**config.mk**
```make
export PLATFORM = ihp-sg13g2
export DESIGN_NAME = ahb_burst_write_master
export DESIGN_NICKNAME = d
export VERILOG_FILES = /design/src/rtl/ahb_burst_write_master.sv
export SDC_FILE = /design/constraint.sdc
export NUM_CORES = 1
export LEC_CHECK = 0
export BUFFER_PORTS_ARGS = -buffer_cell sg13g2_buf_2
export CAP_MARGIN = 20
export CORE_MARGIN = 20
export CORE_UTILIZATION = 52
export DETAILED_ROUTE_END_ITERATION = 10
export GPL_ROUTABILITY_DRIVEN = 0
export PLACE_DENSITY = 0.82
export SYNTH_ARGS = -nofsm -noshare
export SYNTH_HDL_FRONTEND = slang
export SYNTH_SLANG_ARGS = --single-unit
```
**constraint.sdc**
```tcl
create_clock -name HCLK -period 1.7 [get_ports HCLK]
set_clock_uncertainty 0.2 [all_clocks]
set_input_delay 0.255 -clock HCLK [delete_from_list [all_inputs] [get_ports HCLK]]
set_output_delay 0.255 -clock HCLK [all_outputs]
set_load 0.03 [all_outputs]
```
**src/rtl/ahb_burst_write_master.sv**
```systemverilog
// AHB-Lite burst write master.
// Accepts one command (start address, HBURST code, INCR length) and streams write
// beats from a valid/ready source onto the bus as SINGLE / INCR / INCR4 / INCR8 /
// INCR16 transfers, with address/data phase pipelining, HREADY stalls, BUSY on data
// underrun, re-NONSEQ at 1KB boundaries for INCR, and two-cycle ERROR abort.
//
// Ports
//   HCLK, HRESET                        clock, synchronous active-high reset
//   cmd_valid/cmd_ready                 command handshake
//   cmd_addr, cmd_burst, cmd_len        start address, HBURST code, INCR beat count
//   wdata_valid/wdata_ready, wdata      write-data stream
//   HADDR, HTRANS, HWRITE, HSIZE,
//   HBURST, HWDATA                      AHB-Lite master outputs
//   HREADY, HRESP                       AHB-Lite slave response
//   done, err                           end-of-command pulse, err=1 when aborted
module ahb_burst_write_master #(
  parameter int unsigned ADDR_W = 32,
  parameter int unsigned DATA_W = 32,
  parameter int unsigned LEN_W  = 8
) (
  input  logic              HCLK,
  input  logic              HRESET,
  input  logic              cmd_valid,
  output logic              cmd_ready,
  input  logic [ADDR_W-1:0] cmd_addr,
  input  logic [2:0]        cmd_burst,
  input  logic [LEN_W-1:0]  cmd_len,
  input  logic              wdata_valid,
  output logic              wdata_ready,
  input  logic [DATA_W-1:0] wdata,
  output logic [ADDR_W-1:0] HADDR,
  output logic [1:0]        HTRANS,
  output logic              HWRITE,
  output logic [2:0]        HSIZE,
  output logic [2:0]        HBURST,
  output logic [DATA_W-1:0] HWDATA,
  input  logic              HREADY,
  input  logic              HRESP,
  output logic              done,
  output logic              err
);

  // Counter must hold both INCR16 (16) and the largest INCR length.
  localparam int unsigned       CNT_W     = (LEN_W > 5) ? LEN_W : 5;
  localparam logic [2:0]        HSIZE_C   = 3'($clog2(DATA_W / 8));
  localparam logic [ADDR_W-1:0] ADDR_STEP = ADDR_W'(DATA_W / 8);

  localparam logic [1:0] TransIdle   = 2'b00;
  localparam logic [1:0] TransBusy   = 2'b01;
  localparam logic [1:0] TransNonseq = 2'b10;
  localparam logic [1:0] TransSeq    = 2'b11;

  localparam logic [2:0] BurstSingle = 3'b000;
  localparam logic [2:0] BurstIncr   = 3'b001;
  localparam logic [2:0] BurstIncr4  = 3'b011;
  localparam logic [2:0] BurstIncr8  = 3'b101;
  localparam logic [2:0] BurstIncr16 = 3'b111;

  typedef enum logic [1:0] {StIdle, StActive, StLast, StAbort} state_e;

  state_e              state_q, state_d;
  logic [ADDR_W-1:0]   haddr_q, haddr_d;
  logic [2:0]          hburst_q, hburst_d;
  logic [2:0]          hsize_q, hsize_d;
  logic [DATA_W-1:0]   hwdata_q, hwdata_d;
  logic [CNT_W-1:0]    beats_q, beats_d;
  logic                first_q, first_d;   // next beat opens the burst
  logic                dphase_q, dphase_d; // a data phase is outstanding in StActive

  logic [CNT_W-1:0]    beats_init;
  logic [1:0]          htrans;
  logic                first_beat;
  logic                err_now;
  logic                accept;
  logic                done_c;
  logic                err_c;

  always_comb begin
    case (cmd_burst)
      BurstSingle: beats_init = CNT_W'(1);
      BurstIncr:   beats_init = (cmd_len == '0) ? CNT_W'(1) : CNT_W'(cmd_len);
      BurstIncr4:  beats_init = CNT_W'(4);
      BurstIncr8:  beats_init = CNT_W'(8);
      BurstIncr16: beats_init = CNT_W'(16);
      default:     beats_init = CNT_W'(1);
    endcase
  end

  // An INCR beat landing on a 1KB boundary restarts the burst with NONSEQ, and like
  // the opening beat it idles (never BUSY) while no data is available.
  assign first_beat = first_q || (hburst_q == BurstIncr && haddr_q[9:0] == 10'd0);

  // First ERROR cycle of a data phase: drop HTRANS to IDLE immediately.
  assign err_now = HRESP && !HREADY &&
                   ((state_q == StActive && dphase_q) || state_q == StLast);

  always_comb begin
    state_d  = state_q;
    htrans   = TransIdle;
    done_c   = 1'b0;
    err_c    = 1'b0;
    case (state_q)
      StIdle: begin
        if (cmd_valid) state_d = StActive;
      end
      StActive: begin
        if (err_now) begin
          state_d = StAbort;
        end else begin
          if (first_beat) htrans = wdata_valid ? TransNonseq : TransIdle;
          else            htrans = wdata_valid ? TransSeq : TransBusy;
          if (HREADY && wdata_valid && beats_q == CNT_W'(1)) state_d = StLast;
        end
      end
      StLast: begin
        if (err_now) begin
          state_d = StAbort;
        end else if (HREADY) begin
          done_c  = 1'b1;
          state_d = StIdle;
        end
      end
      StAbort: begin
        if (HREADY) begin
          done_c  = 1'b1;
          err_c   = 1'b1;
          state_d = StIdle;
        end
      end
      default: state_d = StIdle;
    endcase
  end

  // HTRANS is NONSEQ/SEQ only when wdata_valid is high, so ready implies a handshake.
  assign wdata_ready = HREADY && htrans[1];
  assign accept      = wdata_ready && wdata_valid;

  always_comb begin
    haddr_d  = haddr_q;
    hburst_d = hburst_q;
    hsize_d  = hsize_q;
    hwdata_d = hwdata_q;
    beats_d  = beats_q;
    first_d  = first_q;
    dphase_d = dphase_q;
    if (state_q == StIdle && cmd_valid) begin
      haddr_d  = cmd_addr;
      hburst_d = cmd_burst;
      hsize_d  = HSIZE_C;
      beats_d  = beats_init;
      first_d  = 1'b1;
      dphase_d = 1'b0;
    end
    if (accept) begin
      hwdata_d = wdata;
      haddr_d  = haddr_q + ADDR_STEP;
      beats_d  = beats_q - CNT_W'(1);
      first_d  = 1'b0;
      dphase_d = 1'b1;
    end else if (HREADY) begin
      dphase_d = 1'b0;
    end
    if (done_c) begin
      hburst_d = '0;
      hsize_d  = '0;
    end
  end

  always_ff @(posedge HCLK) begin
    if (HRESET) begin
      state_q  <= StIdle;
      haddr_q  <= '0;
      hburst_q <= '0;
      hsize_q  <= '0;
      hwdata_q <= '0;
      beats_q  <= '0;
      first_q  <= 1'b0;
      dphase_q <= 1'b0;
    end else begin
      state_q  <= state_d;
      haddr_q  <= haddr_d;
      hburst_q <= hburst_d;
      hsize_q  <= hsize_d;
      hwdata_q <= hwdata_d;
      beats_q  <= beats_d;
      first_q  <= first_d;
      dphase_q <= dphase_d;
    end
  end

  assign cmd_ready = (state_q == StIdle);
  assign HTRANS    = htrans;
  assign HWRITE    = (htrans != TransIdle);
  assign HADDR     = haddr_q;
  assign HSIZE     = hsize_q;
  assign HBURST    = hburst_q;
  assign HWDATA    = hwdata_q;
  assign done      = done_c;
  assign err       = err_c;

endmodule

```
**ihp-sg13g2_excerpts/config.mk**
```make
# Some lines of ihp-sg13g2/config.mk
# A value set with ?= is a default, which the design's own settings replace.
export DONT_USE_CELLS += \
sg13g2_lgcp_1 \
sg13g2_sighold \
sg13g2_slgcp_1 \
sg13g2_dfrbp_2
export MIN_ROUTING_LAYER    ?= Metal2
export MAX_ROUTING_LAYER    ?= Metal5
```
**ihp-sg13g2_excerpts/tech.lef**
```lef
# Some lines of ihp-sg13g2/lef/sg13g2_tech.lef
LAYER Metal2
  TYPE ROUTING ;
  DIRECTION VERTICAL ;
  PITCH 0.48 ;
  WIDTH 0.20 ;
END Metal2
LAYER Metal3
  TYPE ROUTING ;
  DIRECTION HORIZONTAL ;
  PITCH 0.42 ;
  WIDTH 0.20 ;
END Metal3
LAYER Metal4
  TYPE ROUTING ;
  DIRECTION VERTICAL ;
  PITCH 0.48 ;
  WIDTH 0.20 ;
END Metal4
LAYER Metal5
  TYPE ROUTING ;
  DIRECTION HORIZONTAL ;
  PITCH 0.42 ;
  WIDTH 0.20 ;
END Metal5
# Some lines of ihp-sg13g2/lef/sg13g2_stdcell.lef
SITE CoreSite
  CLASS CORE ;
  SIZE 0.48 BY 3.78 ;
END CoreSite
```
**ihp-sg13g2_excerpts/setRC.tcl**
```tcl
# Some lines of ihp-sg13g2/setRC.tcl
# Resistance in kohm and capacitance in pF, per um of wire. Final timing uses extracted values instead.
set_layer_rc -layer Metal2 -resistance 2.53519E-03 -capacitance 1.69121E-04
set_layer_rc -layer Metal3 -resistance 1.54329E-03 -capacitance 1.82832E-04
set_layer_rc -layer Metal4 -resistance 6.31424E-04 -capacitance 1.66454E-04
set_layer_rc -layer Metal5 -resistance 6.84051E-04 -capacitance 8.57431E-05
set_wire_rc -signal -resistance 2.07259E-03 -capacitance 1.73072E-04
set_wire_rc -clock -resistance 2.48603E-03 -capacitance 1.44812E-04
```
**ihp-sg13g2_excerpts/cells.lib**
```liberty
/* Parts of the Liberty data used for synthesis and timing (excerpt, values as in the source). It
   holds, for a selection of cell families, the type with the most instances after synthesis of the
   first run. It also covers part of the worst setup path after layout of the first run. Delay
   tables are given for some arcs of that path, cut to the rows and columns near its slews and
   loads. Of an arc's conditions, only those that set its delay on the path are kept. Other cells,
   attributes and tables are omitted. */
/* ihp-sg13g2/lib/sg13g2_stdcell_typ_1p20V_25C.lib */
library (sg13g2_stdcell_typ_1p20V_25C) {
  delay_model : table_lookup;
  capacitive_load_unit (1,pf);
  leakage_power_unit : "1pW";
  time_unit : "1ns";
  voltage_unit : "1V";
  nom_temperature : 25;
  nom_voltage : 1.2;
  operating_conditions (sg13g2_stdcell_typ_1p20V_25C) {
    process : 1;
    temperature : 25;
    voltage : 1.2;
  }
  lu_table_template (TIMING_DELAY_7x7ds1) {
    variable_1 : input_net_transition;
    variable_2 : total_output_net_capacitance;
  }
  cell (sg13g2_a21oi_1) {
    area : 9.072;
    cell_leakage_power : 114.477;
    pin (Y) {
      direction : "output";
      function : "!((A1*A2)+B1)";
      timing () {
        related_pin : "A2";
        timing_sense : negative_unate;
        timing_type : combinational;
        cell_fall (TIMING_DELAY_7x7ds1) {
          index_1 ("0.0186, 0.0966, 0.174");
          index_2 ("0.001, 0.0234, 0.039");
          values ( \
            "0.0437264, 0.138243, 0.202253", \
            "0.0725252, 0.175583, 0.240124", \
            "0.0914559, 0.207923, 0.275062" \
          );
        }
      }
    }
    pin (A1) {
      direction : "input";
      capacitance : 0.00301392;
    }
    pin (A2) {
      direction : "input";
      capacitance : 0.00304949;
    }
    pin (B1) {
      direction : "input";
      capacitance : 0.00287829;
    }
  }
  cell (sg13g2_a21oi_2) {
    area : 14.5152;
    pin (Y) {
      direction : "output";
      function : "!((A1*A2)+B1)";
      timing () {
        related_pin : "B1";
        timing_sense : negative_unate;
        timing_type : combinational;
        when : "(A1 * !A2)";
        cell_rise (TIMING_DELAY_7x7ds1) {
          index_1 ("0.0186, 0.0966, 0.174");
          index_2 ("0.001, 0.0468, 0.078");
          values ( \
            "0.0401992, 0.177198, 0.267732", \
            "0.0660543, 0.212434, 0.303201", \
            "0.0811689, 0.246335, 0.338157" \
          );
        }
      }
    }
    pin (A1) {
      direction : "input";
      capacitance : 0.00581304;
    }
    pin (A2) {
      direction : "input";
      capacitance : 0.00608028;
    }
    pin (B1) {
      direction : "input";
      capacitance : 0.00564011;
    }
  }
  cell (sg13g2_buf_1) {
    area : 7.2576;
    cell_leakage_power : 110.317;
    pin (X) {
      direction : "output";
      function : "A";
    }
    pin (A) {
      direction : "input";
      capacitance : 0.00226339;
    }
  }
  cell (sg13g2_buf_2) {
    area : 9.072;
    pin (X) {
      direction : "output";
      function : "A";
      timing () {
        related_pin : "A";
        timing_sense : positive_unate;
        timing_type : combinational;
        cell_rise (TIMING_DELAY_7x7ds1) {
          index_1 ("0.0186, 0.0966, 0.174");
          index_2 ("0.001, 0.0468");
          values ( \
            "0.0560683, 0.126202", \
            "0.0935084, 0.164723", \
            "0.117733, 0.190429" \
          );
        }
      }
    }
    pin (A) {
      direction : "input";
      capacitance : 0.00261926;
    }
  }
  cell (sg13g2_dfrbpq_1) {
    area : 48.9888;
    cell_leakage_power : 510.516;
    pin (Q) {
      direction : "output";
      function : "IQ";
      timing () {
        related_pin : "CLK";
        timing_sense : non_unate;
        timing_type : rising_edge;
        cell_fall (TIMING_DELAY_7x7ds1) {
          index_1 ("0.0186, 0.0966");
          index_2 ("0.0234, 0.039");
          values ( \
            "0.209118, 0.243731", \
            "0.246853, 0.281603" \
          );
        }
      }
    }
    pin (CLK) {
      direction : "input";
      capacitance : 0.00276968;
    }
    pin (D) {
      direction : "input";
      capacitance : 0.00141962;
    }
    pin (RESET_B) {
      direction : "input";
      capacitance : 0.00508666;
    }
    ff (IQ,IQN) {
      clear : "RESET_B'";
      clocked_on : "CLK";
      next_state : "D";
    }
  }
  cell (sg13g2_inv_1) {
    area : 5.4432;
    pin (Y) {
      direction : "output";
      function : "!(A)";
      timing () {
        related_pin : "A";
        timing_sense : negative_unate;
        timing_type : combinational;
        cell_rise (TIMING_DELAY_7x7ds1) {
          index_1 ("0.0186, 0.0966, 0.174");
          index_2 ("0.001, 0.0234, 0.039");
          values ( \
            "0.0205647, 0.0848969, 0.128137", \
            "0.0398334, 0.127379, 0.172342", \
            "0.0494593, 0.16103, 0.211237" \
          );
        }
      }
    }
    pin (A) {
      direction : "input";
      capacitance : 0.00286745;
    }
  }
  cell (sg13g2_nand2_1) {
    area : 7.2576;
    cell_leakage_power : 81.2456;
    pin (Y) {
      direction : "output";
      function : "!(A*B)";
    }
    pin (A) {
      direction : "input";
      capacitance : 0.00288593;
    }
    pin (B) {
      direction : "input";
      capacitance : 0.00297812;
    }
  }
  cell (sg13g2_nand2b_1) {
    area : 9.072;
    pin (Y) {
      direction : "output";
      function : "!(!A_N*B)";
      timing () {
        related_pin : "A_N";
        timing_sense : positive_unate;
        timing_type : combinational;
        cell_fall (TIMING_DELAY_7x7ds1) {
          index_1 ("0.0966, 0.174");
          index_2 ("0.001, 0.0234");
          values ( \
            "0.0948581, 0.191487", \
            "0.11484, 0.211766" \
          );
        }
      }
    }
    pin (A_N) {
      direction : "input";
      capacitance : 0.00224218;
    }
    pin (B) {
      direction : "input";
      capacitance : 0.00302537;
    }
  }
  cell (sg13g2_nor2_1) {
    area : 7.2576;
    cell_leakage_power : 82.9235;
    pin (Y) {
      direction : "output";
      function : "!(A+B)";
    }
    pin (A) {
      direction : "input";
      capacitance : 0.00304068;
    }
    pin (B) {
      direction : "input";
      capacitance : 0.00291906;
    }
  }
  cell (sg13g2_nor2b_2) {
    area : 12.7008;
    pin (Y) {
      direction : "output";
      function : "!(A+!B_N)";
      timing () {
        related_pin : "B_N";
        timing_sense : positive_unate;
        timing_type : combinational;
        cell_rise (TIMING_DELAY_7x7ds1) {
          index_1 ("0.0966, 0.174, 0.3294");
          index_2 ("0.001, 0.0468");
          values ( \
            "0.116584, 0.252127", \
            "0.14183, 0.278166", \
            "0.178896, 0.316831" \
          );
        }
      }
    }
    pin (A) {
      direction : "input";
      capacitance : 0.00567165;
    }
    pin (B_N) {
      direction : "input";
      capacitance : 0.00268047;
    }
  }
}
```
======== Word level (Yosys, flattened, before mapping) ========
Cells that the tools add are included.
word-level totals
  flip-flop bits (word level) ............. 80
  bits in latches ......................... 0
  RAM bits ................................ 0
  bits in read-only memories .............. 0
  input port bits ......................... 81
  output and inout port bits .............. 77
  memories ................................ 0
cells by class
  $add $sub $neg .......................... 2
  multipliers ............................. 0
  div/mod/pow operators ................... 0
  magnitude comparators ................... 0
  equality and inequality tests ........... 11
  shifts and indexed selects .............. 0
  mux-type cells .......................... 24
  bitwise operators ....................... 0
  reductions and logical operators ........ 21
operators by type and width
  cell                                                                      count
  32-bit two-way mux                                                        2
  32-bit by 3-bit adder with 32-bit output (second input constant)          1
  8-bit one-hot mux with 4 select lines                                     1
  8-bit two-way mux                                                         3
  2-bit two-way mux                                                         10
  10-bit zero test                                                          1
  1-bit logical AND                                                         9
  8-bit by 1-bit equality test with 1-bit output (second input constant)    1
  8-bit zero test                                                           1
  2-bit one-hot mux with 4 select lines                                     1
  8-bit by 1-bit subtractor with 8-bit output (second input constant)       1
  3-bit by 1-bit equality test with 1-bit output (second input constant)    2
  3-bit equality test (second input constant)                               2
  1-bit two-way mux                                                         6
  2-bit equality test (second input constant)                               2
  2-bit nonzero test                                                        2
  2-bit OR reduction                                                        2
  3-bit by 2-bit equality test with 1-bit output (second input constant)    1
  3-bit by 2-bit inequality test with 1-bit output (second input constant)  1
  3-bit nonzero test                                                        1
  2-bit by 1-bit equality test with 1-bit output (second input constant)    1
  2-bit zero test                                                           1
  1-bit logical OR                                                          2
  2-bit inequality test (second input constant)                             1
  3 further kinds                                                           3

======== Logic depth before layout (Yosys ltp) ========
Gate-level depths: netlist of the first run.
  depth after elaboration ................. 9
  mapped depth ............................ 8
  depth with buffers taken out ............ 6

======== Least setup slack after synthesis of the first run ========
OpenSTA, ideal clock, no wires.
  kind .................................... register -> register
  start point ............................. register haddr_q[9], in the netlist HADDR[9]
  end point ............................... register haddr_q[22], in the netlist HADDR[22]
  library setup time ...................... 125 ps
  data arrival time ....................... 1253 ps
  data required time ...................... 1375 ps
  path slack .............................. 122 ps
  cell stages (with the launch flop) ...... 8
  path buffers ............................ 2
  period minus slack after synthesis ...... 1578 ps
  cells stage by stage .................... dfrbpq_1 -> buf_8 -> and4_2 -> nand4_1 -> buf_4 -> nor4_1 -> mux2_1 -> a21oi_2
on the way
  longest elaborated chain between the ends .. 9
RTL lines
  element                                                                                           RTL line  source
  start: declaration                                                                                62        logic [ADDR_W-1:0] haddr_q, haddr_d;
  start signal: assignment                                                                          181       haddr_q <= haddr_d;
  parallel branches: the longest is 9 deep, another holds 32-bit by 3-bit adder with 32-bit output  -
Parallel ways; which one is timed is not known.
A chain may end at the register's enable or synchronous reset.

======== Final worst setup path of the first run ========
  start point ............................. register state_q[1]
  end point ............................... output port HWRITE
on the way
  longest elaborated chain between the ends .. 7
RTL lines
  element                                         RTL line  source
  start: declaration                              61        state_e state_q, state_d;
  start signal: assignment                        171       state_q <= StIdle;
  start signal: assignment                        180       state_q <= state_d;
  2-bit by 1-bit equality test with 1-bit output  95, 102
  1-bit logical AND                               95        ((state_q == StActive && dphase_q) || state_q == StLast);
  1-bit logical OR                                95
  1-bit logical AND                               94        assign err_now = HRESP && !HREADY &&
  2-bit two-way mux                               107       if (err_now) begin
  2-bit two-way mux (*)                           102       case (state_q)
  2-bit nonzero test (*)                          193       assign HWRITE = (htrans != TransIdle);
  end: declaration                                33        output logic HWRITE,
Mark *: on every way between the ends. The rest lies on a longest branch, timed or not.

======== Use of the excerpt's cells after synthesis of the first run ========
cells by type
  cell                           count  total area (µm²)
  nand2_1                        112    812.9
  dfrbpq_1                       80     3919.1
  a21oi_1                        76     689.5
  nor2_1                         25     181.4
  buf_1                          24     174.2
  inv_1                          14     76.2
  nand2b_1                       8      72.6
  buf_2                          7      63.5
  a21oi_2                        3      43.5
  types not in the excerpt (25)  165    1969.9
  all cells                      514    8002.8

======== Cell delays on the worst setup path of the routed design of the first run ========
With extracted wires. A load is pins plus wire; the timer also models wire resistance, so a delay can differ from the table's value at that load.
launch
  kind .................................... register -> output
  clock arrival at the launching flip-flop .. 0.3283 ns
arc by arc
  cell      timing arc  edges       wire delay to the input (ns)  input slew (ns)  load capacitance (pF)  arc delay (ns)  arrival at the output (ns)
  dfrbpq_1  CLK->Q      rise->fall  0.0000                        0.0334           0.0300                 0.2308          0.5591
  nand2b_1  A_N->Y      fall->fall  0.0003                        0.0974           0.0117                 0.1410          0.7004
  a21oi_2   B1->Y       fall->rise  0.0002                        0.0875           0.0162                 0.1112          0.8117
  nor2b_2   B_N->Y      rise->rise  0.0001                        0.0973           0.0078                 0.1368          0.9487
  a21oi_1   A2->Y       rise->fall  0.0000                        0.0553           0.0048                 0.0738          1.0226
  inv_1     A->Y        fall->rise  0.0000                        0.0543           0.0038                 0.0387          1.0614
  buf_2     A->X        rise->rise  0.0000                        0.0300           0.0337                 0.1114          1.1728
at the end point
  data arrival time ....................... 1.1733 ns
  data required time ...................... 1.2450 ns
  path slack .............................. 0.0717 ns

==> results of run 1 <==
[final timing paths]
kind	from	to	slack [ps]	cells after the start
setup / recovery	state_q[1]$_SDFFE_PP0P_	HWRITE	70	6
hold / removal	HREADY	state_q[0]$_SDFFE_PP0P_	10	4
setup reg to reg	HADDR[6]$_SDFFE_PP0P_	HADDR[25]$_SDFFE_PP0P_	100	6
hold reg to reg	HWDATA[16]$_SDFFE_PP0P_	HWDATA[16]$_SDFFE_PP0P_	100	2
[sequential cells by signal, summed over array words and instances, names as in the netlist]
signal,count
HADDR,32
HBURST,3
HSIZE,1
HWDATA,32
beats_q,8
dphase_q,1
first_q,1
state_q,2
[kinds of logic (layout without fill, tap and decap cells)]
family,after synthesis,count (layout),synth area share [%]
DFF,80,80,49.0
muxes,19,19,4.31
buffers and inverters,52,317,5.65
and+or+nand+nor,247,247,26.9
AOI/OAI and AO/OA,114,114,14.0
other,2,82,0.181
[area by class of cell]
type	instances	area share [%]
flip-flops and latches	80	33.5
multi-input cells	380	31.4
repair buffers	286	25.9
tie cells	82	5.09
clock buffers	17	3.35
inverters	14	0.698
[cell usage in the layout (no fill, tap or decap), drive strengths merged, types with 7 or more instances in the layout]
cell type    instances
nor2                26
a22oi               13
tiehi               80
nor4                11
and2                13
nor3                24
o21ai               11
dlygate4sd3         70
dfrbpq              80
mux2                19
nand2              114
nand2b               8
nand3               13
a21oi               79
a21o                 7
inv                 14
nand4               13
buf                233
[worst register-to-register path: cells and delay by family (launching register included)]
kind,cells,stage delay [ps]
AND/OR/NAND/NOR,3,560
multiplexers,1,190
buffers and inverters,1,170
flip-flops,1,270
AO/OA/AOI/OAI,1,80
[power breakdown]
part,switching [uW],total [uW],internal (uW)
Combinational,471,835,365
Sequential,86.8,2810,2720
Clock,487,1200,708
Total,1040,4840,3790
[layer usage]
layer   wire [um]  part of all wire (%)  GRT usage [%]
Metal2      11900                    54           28.9
Metal3       9170                    42           16.1
Metal4        801                   3.7          0.137
Metal5          7                 0.032              0
[metrics by stage]
step	TNS [ps]	cells
6_report	0	859
5_1_grt	-47.5	859
4_1_cts	0	853
3_5_place_dp	0	766
3_3_place_gp	0	766
2_1_floorplan	0	594
[what timing repair did]
| action | 4_1_cts | 5_1_grt |
|---|---|---|
| endpoints found under the setup margin | 4 | 6 |
| gates resized for setup | 6 | 10 |
| hold buffers | 69 | 1 |
| setup buffers | 1 | 5 |
| hold endpoints to repair | 69 | 1 |
| pin swaps | 1 | 4 |
==> impl_metrics.env, run 1 <==
export IMPL_final_core_util_pct=78.1
export IMPL_die_h_um=164
export IMPL_max_freq_mhz=614
export IMPL_num_vias=4695
export IMPL_nWellTaps=0
export IMPL_die_width_um=164
export IMPL_wl_per_cell_um=25.5
export IMPL_fin_crit_ps=1630
export IMPL_crit_arrival_ps=1170
export IMPL_syn_instance_count=514
export IMPL_yosys_cell_count_top_type="nand2_1"
export IMPL_multiInputGateArea_um2=3670
export IMPL_hold_class="in -> reg"
export IMPL_power_density_nw_per_um2=413
export IMPL_synth_area_leader_cell="dfrbpq_1"
export IMPL_drive_gt1_share_pct=23.9
export IMPL_grt_pass1_wl_um=33200
export IMPL_drv_slew=0
export IMPL_worstSetupPathType="reg -> out"
export IMPL_cts_tree="built"
export IMPL_vias_per_cell=5.47
export IMPL_drcViolationCount=0
export IMPL_crit_slowest_cell="dfrbpq_1"
export IMPL_report_final_hold_viol_count=0
export IMPL_ys_warn_count=1
export IMPL_cts_buffers=17
export IMPL_worstMarginPinSlew_ps=254
export IMPL_die_area_um2=26900
export IMPL_io_pins=158
export IMPL_path_clk_slew_ps=30
export IMPL_drt_iter0_markers=265
export IMPL_hpwlAfterDp_um=16400
export IMPL_area_growth_syn_to_layout_pct=46.2
export IMPL_cts_root_buf="buf_4"
export IMPL_clock_path_buffers=2
export IMPL_crit_fanout=6
export IMPL_synth_area_leaders="dfrbpq_1, nand2_1, a21oi_1"
export IMPL_totalWireLength_um=21900
export IMPL_crit_family="simple AND/OR/NAND/NOR gates"
export IMPL_max_stage_delay_ps=230
export IMPL_placed_area_um2=10000
export IMPL_syn_avg_cell_area_um2=15.6
export IMPL_synth_main_ff_cell="dfrbpq_1"
export IMPL_power_leakage_uw=0.286
export IMPL_overflow=0
export IMPL_port_buffers=155
export IMPL_postRouteAntennaNets=0
export IMPL_synth_seq_cells=80
export IMPL_drtPass1Iterations=4
export IMPL_clk_latency_ps=330
export IMPL_dpl_worst_slack_ps=63.1
export IMPL_power_uw=4840
export IMPL_regArea_um2=3920
export IMPL_fin_crit_sh_pct=95.8
export IMPL_antenna_cells=0
export IMPL_holdWs_ps=11.6
export IMPL_critPathLaunchType="register"
export IMPL_setup_viol=0
export IMPL_rows=32
export IMPL_htree_levels=4
export IMPL_grtUsageTotal_pct=10.9
export IMPL_start_util_pct=53.4
export IMPL_stdcell_area_um2=11700
export IMPL_nFillCells=659
export IMPL_slew_headroom_pct=89.9
export IMPL_clock_sinks=80
export IMPL_netlist_area_um2=8000
export IMPL_grt_max_degree=17
export IMPL_critical_path_buf_inv_count=2
export IMPL_synthTopCellsByCount="nand2_1, dfrbpq_1, a21oi_1, nor2_1"
export IMPL_antenna_found_initial=0
export IMPL_end_kind="primary output"
export IMPL_violations="fanout limit"
export IMPL_grt_setup_unrepaired="true"
export IMPL_drv_fanout=1
export IMPL_maxCapViolCount=0
export IMPL_worstPathCellList="nand2b_1 > a21oi_2 > nor2b_2 > a21oi_1 > inv_1 > buf_2"
export IMPL_first_global_vias=4783
export IMPL_ir_drop_mv=10.3
export IMPL_outcome="finished, violations left"
export IMPL_finalWorstSetupSlack_ps=71.7
export IMPL_fin_nets=942
export IMPL_synth_cell_types=34
export IMPL_synth_seq_area_share_pct=49.0
export IMPL_synth_top_area_share_pct=49.0
export IMPL_core_area_um2=15000
export IMPL_crit_required_ps=1240
Power figures use the tool's default switching activity.
==> inputs of run 2 (changes only) <==
CELL_PAD_IN_SITES_DETAIL_PLACEMENT = 1   (was unset)
CELL_PAD_IN_SITES_GLOBAL_PLACEMENT = 2   (was unset)
CORE_UTILIZATION = 32   (was 52)
MAX_ROUTING_LAYER = Metal4   (was unset)
PLACE_DENSITY = unset   (was 0.82)
PLACE_DENSITY_LB_ADDON = 0.1   (was unset)
==> impl_metrics.env, run 2 (synthesized netlist as in run 1, its figures left out) <==
export IMPL_reg2reg_from="HADDR[16]$_SDFFE_PP0P_"
export IMPL_num_vias=4582
export IMPL_core_area_um2=24500
export IMPL_final_core_util_pct=49.0
export IMPL_antenna_cells=0
export IMPL_final_common_cell="buf_2"
export IMPL_dpl_worst_slack_ps=49.0
export IMPL_start_util_pct=32.7
export IMPL_drt_iter0_markers=252
export IMPL_slew_headroom_pct=88.5
export IMPL_overflow=0
export IMPL_fin_crit_ps=1620
export IMPL_crit_arrival_ps=1160
export IMPL_crit_path_start="HADDR[3]$_SDFFE_PP0P_"
export IMPL_die_width_um=198
export IMPL_placed_area_um2=10100
export IMPL_grt_setup_unrepaired="true"
export IMPL_wl_per_cell_um=27.4
export IMPL_drtPass1Iterations=4
export IMPL_reg2reg_slack_ps=120
export IMPL_drive_gt1_share_pct=23.2
export IMPL_holdWs_ps=3.47
export IMPL_worstSetupPathType="reg -> out"
export IMPL_cts_buffers=17
export IMPL_hold_class="in -> reg"
export IMPL_finalWorstSetupSlack_ps=83.3
export IMPL_area_growth_syn_to_layout_pct=49.8
export IMPL_io_pins=158
export IMPL_stdcell_area_um2=12000
export IMPL_crit_required_ps=1240
export IMPL_die_area_um2=39300
export IMPL_r2r_end="HADDR[28]$_SDFFE_PP0P_"
export IMPL_power_leakage_uw=0.783
export IMPL_metal3_length_um=10100
export IMPL_clk_latency_ps=300
export IMPL_max_freq_mhz=619
export IMPL_totalWireLength_um=23500
export IMPL_clock_sinks=80
export IMPL_violations="fanout limit"
export IMPL_setup_viol=0
export IMPL_vias_per_cell=5.35
export IMPL_fin_crit_sh_pct=95.1
export IMPL_maxCapViolCount=0
export IMPL_rr_worst_depth=7
export IMPL_cts_tree="built"
export IMPL_worstMarginPinSlew_ps=287
export IMPL_min_path_cells=3
export IMPL_power_density_nw_per_um2=474
export IMPL_min_to="beats_q[7]$_SDFFE_PP0P_"
export IMPL_clock_path_buffers=2
export IMPL_metal2_length_um=13100
export IMPL_drcViolationCount=0
export IMPL_end_kind="primary output"
export IMPL_nWellTaps=0
export IMPL_path_clk_slew_ps=30
export IMPL_hpwlAfterDp_um=18700
export IMPL_wl_metal4_um=344
export IMPL_fin_nets=939
export IMPL_drv_fanout=1
export IMPL_cts_root_buf="buf_8"
export IMPL_rows=41
export IMPL_drv_slew=0
export IMPL_hp_start="cmd_len[7]"
export IMPL_die_h_um=198
export IMPL_grtUsageTotal_pct=11.3
export IMPL_crit_fanout=7
export IMPL_ir_drop_mv=13.9
export IMPL_report_final_hold_viol_count=0
export IMPL_first_global_vias=5034
export IMPL_postRouteAntennaNets=0
export IMPL_antenna_found_initial=0
export IMPL_htree_levels=4
export IMPL_port_buffers=155
export IMPL_grt_pass1_wl_um=36000
export IMPL_outcome="finished, violations left"
export IMPL_final_cell_mix="buf_2, nand2_1, dfrbpq_1, tiehi, a21oi_1"
export IMPL_grt_max_degree=17
export IMPL_critPathLaunchType="register"
## run 2: changes by cell type in the layout (fill, tap and decap cells not counted)
| cell | before | now |
|---|---|---|
| nand2_1 | 111 | 112 |
| nor4_1 | 5 | 8 |
| dlygate4sd3_1 | 70 | 65 |
| nand2_2 | 3 | 2 |
| nor4_2 | 6 | 3 |
| buf_8 | 17 | 4 |
| buf_1 | 50 | 51 |
| dfrbpq_1 | 77 | 80 |
| dfrbpq_2 | 3 | 0 |
| buf_16 | 0 | 16 |
| buf_2 | 164 | 161 |
| buf_4 | 2 | 3 |
## run 2: final cells by class
type / instances / area (um^2)
fill: 1716 / 12500
sequential: 80 / 3920
multi-input combinational: 380 / 3640
timing repair buffer: 283 / 3010
clock buffer: 17 / 749
tie: 82 / 595
inverter: 14 / 81.6
## run 2: where the power goes
part	switching, uW	internal [uW]	total, uW
registers	86.2	2720	2810
logic	471	367	839
clock network	624	1410	2030
total	1180	4500	5680
## run 2: repair_timing
action	in CTS	in global routing
hold buffers	65	0
hold endpoints to repair	65	0
endpoints found under the setup margin	3	3
pin swaps	1	1
gates cloned	0	0
setup buffers	1	0
gates resized for setup	6	4
## run 2: metrics by stage
stage,cells,total power (uW),TNS [ps]
finish,856,5680,0
global route,856,5900,-12.3
CTS,856,5730,0
detailed placement,773,3570,0
global placement,773,3560,0
floorplan,594,3250,0
## run 2: worst max path at each step
stage | end | slack (ps) | cells after the start
floorplan | HADDR[22]$_SDFFE_PP0P_ | 120 | 7
global placement | beats_q[1]$_SDFFE_PP0P_ | 80 | 8
detailed placement | HADDR[18]$_SDFFE_PP0P_ | 50 | 8
CTS | HWRITE | 10 | 6
global route | HWRITE | -10 | 6
finish | HWRITE | 80 | 5
## run 2: layer usage
layer	up-vias	GRT usage [%]	share of wire [%]
Metal5	-	-	0
Metal4	0	0	1.5
Metal3	47	12.2	43
Metal2	2085	21.6	56
Metal1	2450	-	-
## run 2: worst max-delay path, cell delays in order (launching register included)
cell and delay (ps):
dfrbpq_1 230, nor4_1 180, nand4_1 190, a21oi_1 110, inv_1 40, buf_2 110
